===== src/rtl/rr_arb4.sv =====
// rr_arb4: four-requester round-robin arbiter with hold-time preemption and a one-cycle gap between owners
module rr_arb4 #(
    parameter int MAX_HOLD = 8
) (
    input  logic       CLK,
    input  logic       RSTN,
    input  logic [3:0] REQ,
    output logic [3:0] GNT,
    output logic [1:0] OWNER,
    output logic       BUSY,
    output logic       PREEMPT
);
    localparam logic [7:0] LIM = 8'(MAX_HOLD);
    typedef enum logic [1:0] {IDLE, GRANT, GAP} state_t;
    state_t     state, state_n;
    logic [1:0] ptr, ptr_n, owner_n, win;
    logic [7:0] hold, hold_n;
    logic       found, others, timeout, release_now, preempt_n;
    always_ff @(posedge CLK) begin
        if (!RSTN) begin
            state   <= IDLE;
            ptr     <= 2'd0;
            hold    <= 8'd0;
            OWNER   <= 2'd0;
            PREEMPT <= 1'b0;
        end else begin
            state   <= state_n;
            ptr     <= ptr_n;
            hold    <= hold_n;
            OWNER   <= owner_n;
            PREEMPT <= preempt_n;
        end
    end
    // scan downward so the request closest to ptr is the last (winning) assignment
    always_comb begin
        found = 1'b0;
        win   = ptr;
        for (int k = 3; k >= 0; k--) begin
            if (REQ[ptr + 2'(k)]) begin
                found = 1'b1;
                win   = ptr + 2'(k);
            end
        end
    end
    always_comb begin
        others      = |(REQ & ~(4'b0001 << OWNER));
        timeout     = (LIM != 8'd0) && (hold >= LIM) && others;
        release_now = !REQ[OWNER];
        state_n     = (state == GRANT) ? ((release_now || timeout) ? GAP : GRANT)
                                       : (found ? GRANT : IDLE);
        ptr_n       = (state == GRANT && state_n == GAP) ? OWNER + 2'd1 : ptr;
        owner_n     = (state != GRANT && found) ? win : OWNER;
        hold_n      = (state != GRANT) ? (found ? 8'd1 : hold)
                                       : ((hold == 8'd255) ? hold : hold + 8'd1);
        preempt_n   = (state == GRANT) && !release_now && timeout;
    end
    always_comb begin
        BUSY = (state == GRANT);
        GNT  = BUSY ? (4'b0001 << OWNER) : 4'b0000;
    end
endmodule


===== config.mk =====
export PLATFORM = asap7
export DESIGN_NAME = rr_arb4
export DESIGN_NICKNAME = d
export VERILOG_FILES = /design/src/rtl/rr_arb4.sv
export SDC_FILE = /design/constraint.sdc
export NUM_CORES = 1
export LEC_CHECK = 0
export BUFFER_PORTS_ARGS = -buffer_cell BUFx2_ASAP7_75t_R
export CORE_MARGIN = 1
export CORE_UTILIZATION = 51
export CORNER = TC
export CTS_CLUSTER_DIAMETER = 30
export DETAILED_ROUTE_END_ITERATION = 10
export PLACE_DENSITY = 0.86
export SETUP_SLACK_MARGIN = 40.0
export SYNTH_ARGS = -nofsm -noshare
export SYNTH_HDL_FRONTEND = slang
export SYNTH_SLANG_ARGS = --single-unit
export TNS_END_PERCENT = 30

===== constraint.sdc =====
# times in ps, capacitances in fF
create_clock -name CLK -period 285 [get_ports CLK]
set_clock_uncertainty 15 [all_clocks]
set_input_delay 57 -clock CLK [delete_from_list [all_inputs] [get_ports CLK]]
set_output_delay 57 -clock CLK [all_outputs]
set_load 10 [all_outputs]

# [Word-level counts from Yosys, hierarchy flattened]
# Cells that the tools add are included.
[op_classes] addsub=5 n_lt_le_gt_ge=6 n_eq_ne=6 shifts=1 n_mux=25 bitwise=2 reduce_logical=9
[ops] operator="two-way mux 8 bit" n=3
[ops] operator="< comparator 2 x 3 -> 1 bit, second input constant" n=5
[ops] operator="two-way mux 2 bit" n=6
[ops] operator="binary-select mux 1 bit (select 2 bit)" n=5
[ops] operator="two-way mux 1 bit" n=10
[ops] operator="adder 8 x 1 -> 8 bit, second input constant" n=1
[ops] operator="equality test 8 bit, second input constant" n=1
[ops] operator="greater-or-equal comparator 8 x 4 -> 1 bit, second input constant" n=1
[ops] operator="logical AND 1 bit" n=5
[ops] operator="adder 2 x 1 -> 2 bit, second input constant" n=2
[ops] operator="adder 2 bit, second input constant" n=2
[ops] operator="bitwise AND 4 bit" n=1
[ops] operator="two-way mux 4 bit" n=1
[ops] operator="inequality test 2 bit, second input constant" n=2
[ops] operator="inverter 4 bit" n=1
[ops] operator="OR reduction 4 bit" n=1
[ops] operator="left shift 1 x 2 -> 4 bit, first input constant" n=1
[ops] operator="equality test 2 x 1 -> 1 bit, second input constant" n=1
[ops] operator="equality test 2 bit, second input constant" n=1
[ops] operator="inequality test 2 x 1 -> 1 bit, second input constant" n=1
[ops] operator="AND reduction 2 bit" n=1
[ops] operator="zero test 1 bit" n=1
[ops] operator="logical OR 1 bit" n=1
[totals] ff_bits=15 out_inout_bits=8 elab_cells=59

# [Depth between registers and ports, before layout]
# Gate-level depths: netlist of run 1.
[logic_depth] word_depth=11 ltp_mapped=6 ltp_nobuf=6

# [Least setup slack after synthesis of run 1]
# Ideal clock, no wire load.
[synth_path] kind="reg2out" startpoint="register state[0]" endpoint="output GNT[0]" t_arrival_ps=252.2 path_slack_ps=-39.2 path_stages_with_launch=6 path_buffers=1 path_cell_list="DFFHQNx1 -> INVx1 -> NAND2x1 -> INVx1 -> BUFx2 -> AND3x1"
[synth_between] elab_chain_len=2
[synth_lines] element="from (decl)" line="15" text="state_t state, state_n;"
[synth_lines] element="from (signal assigned)" line="27" text="state <= state_n;"
[synth_lines] element="equality test 2 x 1 -> 1 bit" line="58" text="BUSY = (state == GRANT);"
[synth_lines] element="net BUSY" line="10" text="output logic BUSY,"
[synth_lines] element="two-way mux 4 bit" line="59" text="GNT = BUSY ? (4'b0001 << OWNER) : 4'b0000;"
[synth_lines] element="to (decl)" line="8" text="output logic [3:0] GNT,"
# The timed path passes the listed nets, and every way through them passes these cells.

# [Worst setup path in the final report of run 1]
[layout_path] startpoint="register state[0]" endpoint="output GNT[1]"
[layout_between] elab_chain_len=2
[layout_lines] element="equality test 2 x 1 -> 1 bit" line="58"
[layout_lines] element="two-way mux 4 bit" line="59"
# Every way passes these cells.

==> flow_summary.json, run 1 <==
{
  "hold_viol_final": 0,
  "n_antenna_cell": 0,
  "vias": 1309,
  "htreeDepth": 1,
  "syn_area_um2": 14.6,
  "mostFrequentLayoutCells": "BUFx3, INVx1, DFFHQNx1",
  "whs_path_depth": 2,
  "first_global_vias": 1185,
  "timing.rr.end": "ptr[1]$_SDFFE_PN0P_",
  "grt_max_degree": 21,
  "register_area_um2": 4.40,
  "seq_area_frac_synth": 0.299,
  "crit_arrival_ps": 206,
  "rr_worst_depth": 8,
  "power.switching_mw": 0.0781,
  "tns_ps": 0,
  "initial_core_util": 0.539,
  "timing.rr.start": "state[0]$_SDFF_PN0_",
  "dieHeight_um": 7.36,
  "area_growth_pct": 36.1,
  "ir_drop_v": 0.00467,
  "synth_warnings": 1,
  "fmax_mhz": 3600,
  "dieWidth_um": 7.36,
  "rsz0062_at_grt": "yes",
  "switching_share": 0.374,
  "cts_tree": "built",
  "maxSlewHeadroom": 0.787,
  "outcome": "completed",
  "internal_power_mw": 0.131,
  "via_per_inst": 6.78,
  "clockPowerShare": 0.165,
  "power_frac_seq": 0.365,
  "worstSetupPathType": "reg2out",
  "power_per_cell_area_nw_per_um2": 10500,
  "ctsHoldBuffers": 0,
  "portBuffers": 13,
  "ys_types": 24,
  "dpl.cell_count": 182,
  "clk_pin_slew_ps": 28,
  "maxCapViolCount": 0,
  "drc": 0,
  "routed_wl_um": 332,
  "worst_slack_ps": 6.84,
  "fin_cells": 193,
  "track_usage": 0.0803,
  "dpl.hpwl_um": 223,
  "coreArea_um2": 27.1,
  "grt_pass1_wl_um": 536,
  "fillers": 123,
  "drtIter0Drc": 39,
  "ys_seq_elements": 15,
  "cts_num_sinks": 15,
  "crit_path_end_kind": "primary output",
  "combinationalPowerShare": 0.470,
  "multi_input_area_um2": 9.54,
  "leakage_nw": 19.9,
  "syn_nets": 131,
  "finalSetupViolCount": 0,
  "numCtsBuffers": 3,
  "r2r_slack_ps": 23,
  "fp-row-count": 19,
  "crit_required_ps": 213,
  "root_buffer": "BUFx2",
  "clk_latency_ps": 44,
  "syn_area_per_cell_um2": 0.117,
  "p_total_mw": 0.209,
  "firstDrtPassIters": 4,
  "die_area_um2": 54.1,
  "routedWlPerCell_um": 1.72,
  "overflow": 0,
  "ios": 14,
  "syn_inst": 125,
  "layout_commonest_cell": "BUFx3",
  "gp_congestion": 0.500,
  "drive_gt1_frac": 0.432,
  "fin_nets": 162,
  "cp_max_fo": 5,
  "cts.path.max_buffers": 2,
  "hold_class": "in2reg",
  "hp-start": "RSTN",
  "critPathLaunchType": "register",
  "slew_viol_final": 0,
  "hold_end": "PREEMPT$_SDFF_PN0_",
  "ant_nets": 0,
  "timing.final.crit_period_ps": 278,
  "final_util": 0.734,
  "place_ws_ps": 9.52,
  "tightestPinTransition_ps": 68.1,
  "finalCritPeriodShare": 0.976
}
cells in the mapped netlist:
master	n	area (µm²)
AND2x2	4	0.350
AND3x1	13	1.14
AND4x1	3	0.306
AO211x2	2	0.467
AO21x1	11	0.962
AO221x1	2	0.292
AO222x2	1	0.175
AO22x1	4	0.525
AO32x1	4	0.467
AOI211x1	1	0.175
AOI21x1	4	0.467
BUFx2	6	0.437
DFFHQNx1	15	4.37
INVx1	19	0.831
NAND2x1	5	0.437
NOR2x1	3	0.262
OA211x2	6	0.700
OA21x2	3	0.306
OAI21x1	4	0.467
OR2x2	2	0.175
OR3x1	7	0.612
OR4x1	2	0.204
OR5x1	3	0.350
XOR2x2	1	0.160
kinds of logic after synthesis:
family	count (synthesis)	share of synthesized area
flip-flops	15	0.299
XOR/XNOR	1	0.0110
AND/OR/NAND/NOR	42	0.262
AO/OA/AOI/OAI	42	0.342
buffers and inverters	25	0.0867
routing by layer:
| layer | wire length (µm) | share of wire | GRT usage | up-vias |
|---|---|---|---|---|
| M7 | 0 | 0 | 0 | - |
| M6 | 0 | 0 | 0 | 0 |
| M5 | 10 | 0.030 | 0.0222 | 0 |
| M4 | 29 | 0.087 | 0.0217 | 18 |
| M3 | 169 | 0.51 | 0.168 | 87 |
| M2 | 122 | 0.37 | 0.176 | 686 |
| M1 | - | - | - | 518 |
sequential cells by signal (all words and copies together) (netlist names):
name,count
OWNER,2
PREEMPT,1
hold,8
ptr,2
state,2
final cells by class:
class | instances | share of cell area
multi-input cells | 85 | 0.479
flip-flops and latches | 15 | 0.221
repair buffers | 32 | 0.182
well taps | 38 | 0.0556
inverters | 19 | 0.0483
clock buffers | 4 | 0.0146
power by group through the flow:
stage	combinational (mW)	sequential, mW	clock [mW]
after global placement	0.0798	0.0796	0
after floorplan	0.0735	0.0772	0
after global routing	0.101	0.0767	0.0362
after CTS	0.0955	0.0762	0.0343
after detailed placement	0.0811	0.0797	0
final	0.0983	0.0763	0.0344
metrics by stage:
stage               hold WS (ps)  cell area [µm²]
floorplan                   48.5             15.6
global placement            51.3             18.0
detailed placement          52.6             18.0
CTS                         37.2             19.6
global route                37.7             19.9
finish                      38.3             19.9
repair_timing:
action | 4_1_cts | 5_1_grt
pin swaps | 4 | 3
endpoints found under the setup margin | 15 | 18
setup buffers | 3 | 4
endpoints found under the hold margin | 0 | 0
resized for setup | 24 | 0
critical path, cell delays in order (launching register included):
cell	delay [ps]
DFFHQNx1	63
INVx2	15
NAND2x2	15
INVx3	16
AND3x4	30
BUFx12f	20
worst max path at each step:
stage,from,end,slack [ps]
after global placement,hold[2]$_SDFFE_PN0P_,hold[3]$_SDFFE_PN0P_,14
after global routing,state[0]$_SDFF_PN0_,GNT[1],1
after floorplan,hold[0]$_SDFFE_PN0P_,hold[3]$_SDFFE_PN0P_,3
final,state[0]$_SDFF_PN0_,GNT[1],7
after detailed placement,hold[2]$_SDFFE_PN0P_,hold[4]$_SDFFE_PN0P_,10
after CTS,state[0]$_SDFF_PN0_,GNT[1],11
No activity file was read; power rests on OpenSTA's default activity.
==> inputs of run 2 (changes only) <==
--- a/config.mk
+++ b/config.mk
@@ -5,13 +5,14 @@
 export SDC_FILE = /design/constraint.sdc
 export NUM_CORES = 1
 export LEC_CHECK = 0
+export ABC_AREA = 1
 export BUFFER_PORTS_ARGS = -buffer_cell BUFx2_ASAP7_75t_R
 export CORE_MARGIN = 1
-export CORE_UTILIZATION = 51
+export CORE_UTILIZATION = 54
 export CORNER = TC
 export CTS_CLUSTER_DIAMETER = 30
 export DETAILED_ROUTE_END_ITERATION = 10
-export PLACE_DENSITY = 0.86
+export PLACE_DENSITY = 0.82
 export SETUP_SLACK_MARGIN = 40.0
 export SYNTH_ARGS = -nofsm -noshare
 export SYNTH_HDL_FRONTEND = slang
==> run 2 against run 1 <==
Against the previous run: the run now ends with negative setup slack unresolved; core utilization increased by 0.81 points; global-route usage grew 0.78 points; sequential power is 23% higher; clock power is essentially flat; cell count rose by 36%; sequential share of layout area decreased by 5.7 points; design area increased by 35%; largest cell class unchanged; highest routed layer unchanged.
==> flow_summary.json, run 2 <==
{
  "outcome": "finished, violations left",
  "violations": "negative setup slack",
  "gp_congestion": 0.489,
  "finalCritPeriodShare": 1.01,
  "firstDrtPassIters": 2,
  "die_area_um2": 66.5,
  "cts.path.max_buffers": 2,
  "critical_path.startpoint": "OWNER[1]$_SDFFE_PN0P_",
  "holdWs_ps": 19.2,
  "register_area_um2": 4.40,
  "multi_input_area_um2": 14.7,
  "dpl.hpwl_um": 304,
  "n_antenna_cell": 0,
  "syn_area_per_cell_um2": 0.116,
  "synth_area_leaders": "DFFHQNx1, NAND2x1, OAI21x1",
  "layout_commonest_cell": "NAND2x1",
  "fillers": 153,
  "hp-start": "RSTN",
  "rsz0062_at_grt": "yes",
  "syn_inst": 176,
  "dieWidth_um": 8.15,
  "ir_drop_v": 0.00412,
  "ios": 14,
  "dieHeight_um": 8.15,
  "slew_viol_final": 0,
  "cts_tree": "built",
  "tightestPinTransition_ps": 70.9,
  "dpl.cell_count": 236,
  "timing.rr.start": "OWNER[1]$_SDFFE_PN0P_",
  "htreeDepth": 1,
  "design_area_um2": 26.9,
  "place_area_um2": 23.3,
  "drtIter0Drc": 40,
  "fin_cells": 263,
  "crit_arrival_ps": 311,
  "worstSetupPathType": "reg2reg",
  "ys_types": 31,
  "ant_nets": 0,
  "grt_pass1_wl_um": 735,
  "track_usage": 0.0881,
  "coreArea_um2": 36.2,
  "hold_class": "in2reg",
  "routed_wl_um": 466,
  "synth_top_area_frac": 0.214,
  "fp-row-count": 22,
  "synth_warnings": 1,
  "crit_path_end_kind": "register",
  "yosys-top-cells-count": "NAND2x1, INVx1, NOR2x1, OAI21x1, DFFHQNx1",
  "hold_viol_final": 0,
  "vias": 1638,
  "leakage_nw": 25.3,
  "synth_area_leader_cell": "DFFHQNx1",
  "grt_max_degree": 12,
  "numCtsBuffers": 3,
  "regMostFlops": "hold",
  "drive_gt1_frac": 0.429,
  "fin_nets": 226,
  "mostFrequentLayoutCells": "NAND2x1, BUFx3, OAI21x1",
  "via_per_inst": 6.23,
  "ys.flop_type": "DFFHQNx1",
  "power_per_cell_area_nw_per_um2": 17300,
  "drc": 0,
  "maxCapViolCount": 0,
  "ctsHoldBuffers": 0,
  "maxSlewHeadroom": 0.778,
  "synth_most_common_cell": "NAND2x1",
  "critPathLaunchType": "register",
  "clk_latency_ps": 43,
  "final_util": 0.742,
  "seq_area_frac_synth": 0.214,
  "ys_seq_elements": 15,
  "fmax_mhz": 3480,
  "clk_pin_slew_ps": 27,
  "tns_ps": -2.47,
  "overflow": 0,
  "area_growth_pct": 31.5,
  "async_flop_share": 0,
  "portBuffers": 13,
  "crit_required_ps": 309,
  "timing.final.crit_period_ps": 287,
  "syn_area_um2": 20.4,
  "place_ws_ps": 9.53,
  "syn_nets": 182,
  "first_global_vias": 1585,
  "p_total_mw": 0.464,
  "cp_max_fo": 4,
  "root_buffer": "BUFx2",
  "routedWlPerCell_um": 1.77,
  "finalSetupViolCount": 1,
  "cts_num_sinks": 15,
  "largest_register_ffs": 8,
  "worst_slack_ps": -2.47,
  "initial_core_util": 0.564
}
==> run 2: kinds of logic (layout without fill, tap and decap cells) <==
group           Yosys count  in the layout  synth area share
compound gates           44             44             0.255
xor+xnor                  5              5            0.0407
buf+inv                  33             76            0.0999
flops                    15             15             0.214
simple gates             79             79             0.391
==> run 2: critical path: stages (launching register included) <==
cell and delay (ps):
DFFHQNx2 83, INVx3 23, NAND2x2 17, BUFx3 25, OAI22x1 17, NOR2x1 27, INVx2 17, AOI21x1 21
NAND2x1 20, AOI21x1 13
==> run 2: layer usage <==
| metal | routed length [µm] | track usage | part of all wire |
|---|---|---|---|
| M7 | 0 | 0 | 0 |
| M6 | 0 | 0 | 0 |
| M5 | 12 | 0.0305 | 0.026 |
| M4 | 33 | 0.0118 | 0.071 |
| M3 | 262 | 0.203 | 0.56 |
| M2 | 157 | 0.178 | 0.34 |
==> run 2: path summary, 6_finish.rpt <==
path                            slack [ps]  cells after the start                    to
worst max-delay path                    -2                      9   ptr[0]$_SDFFE_PN0P_
worst min-delay path                    19                      2   state[1]$_SDFF_PN0_
worst max register to register          -2                      9   ptr[0]$_SDFFE_PN0P_
worst min register to register          59                      3  hold[1]$_SDFFE_PN0P_
==> run 2: layout make-up <==
class / count / share of cell area
multi-input combinational: 128 / 0.546
sequential: 15 / 0.164
timing repair buffer: 45 / 0.179
inverter: 27 / 0.0531
clock buffer: 4 / 0.0108
tap: 44 / 0.0477
==> run 2: timing repair <==
item,in CTS,in global routing
hold endpoints to repair,0,0
endpoints found under the setup margin,22,22
resized for setup,31,9
setup buffers,20,2
pin swaps,12,16
gates cloned,1,0
==> run 2: power by group <==
part           internal, mW  leakage, nW  total (mW)  switching (mW)
combinational         0.141         21.6       0.336           0.195
sequential           0.0789         3.43      0.0939          0.0150
clock                0.0143        0.273      0.0343          0.0200
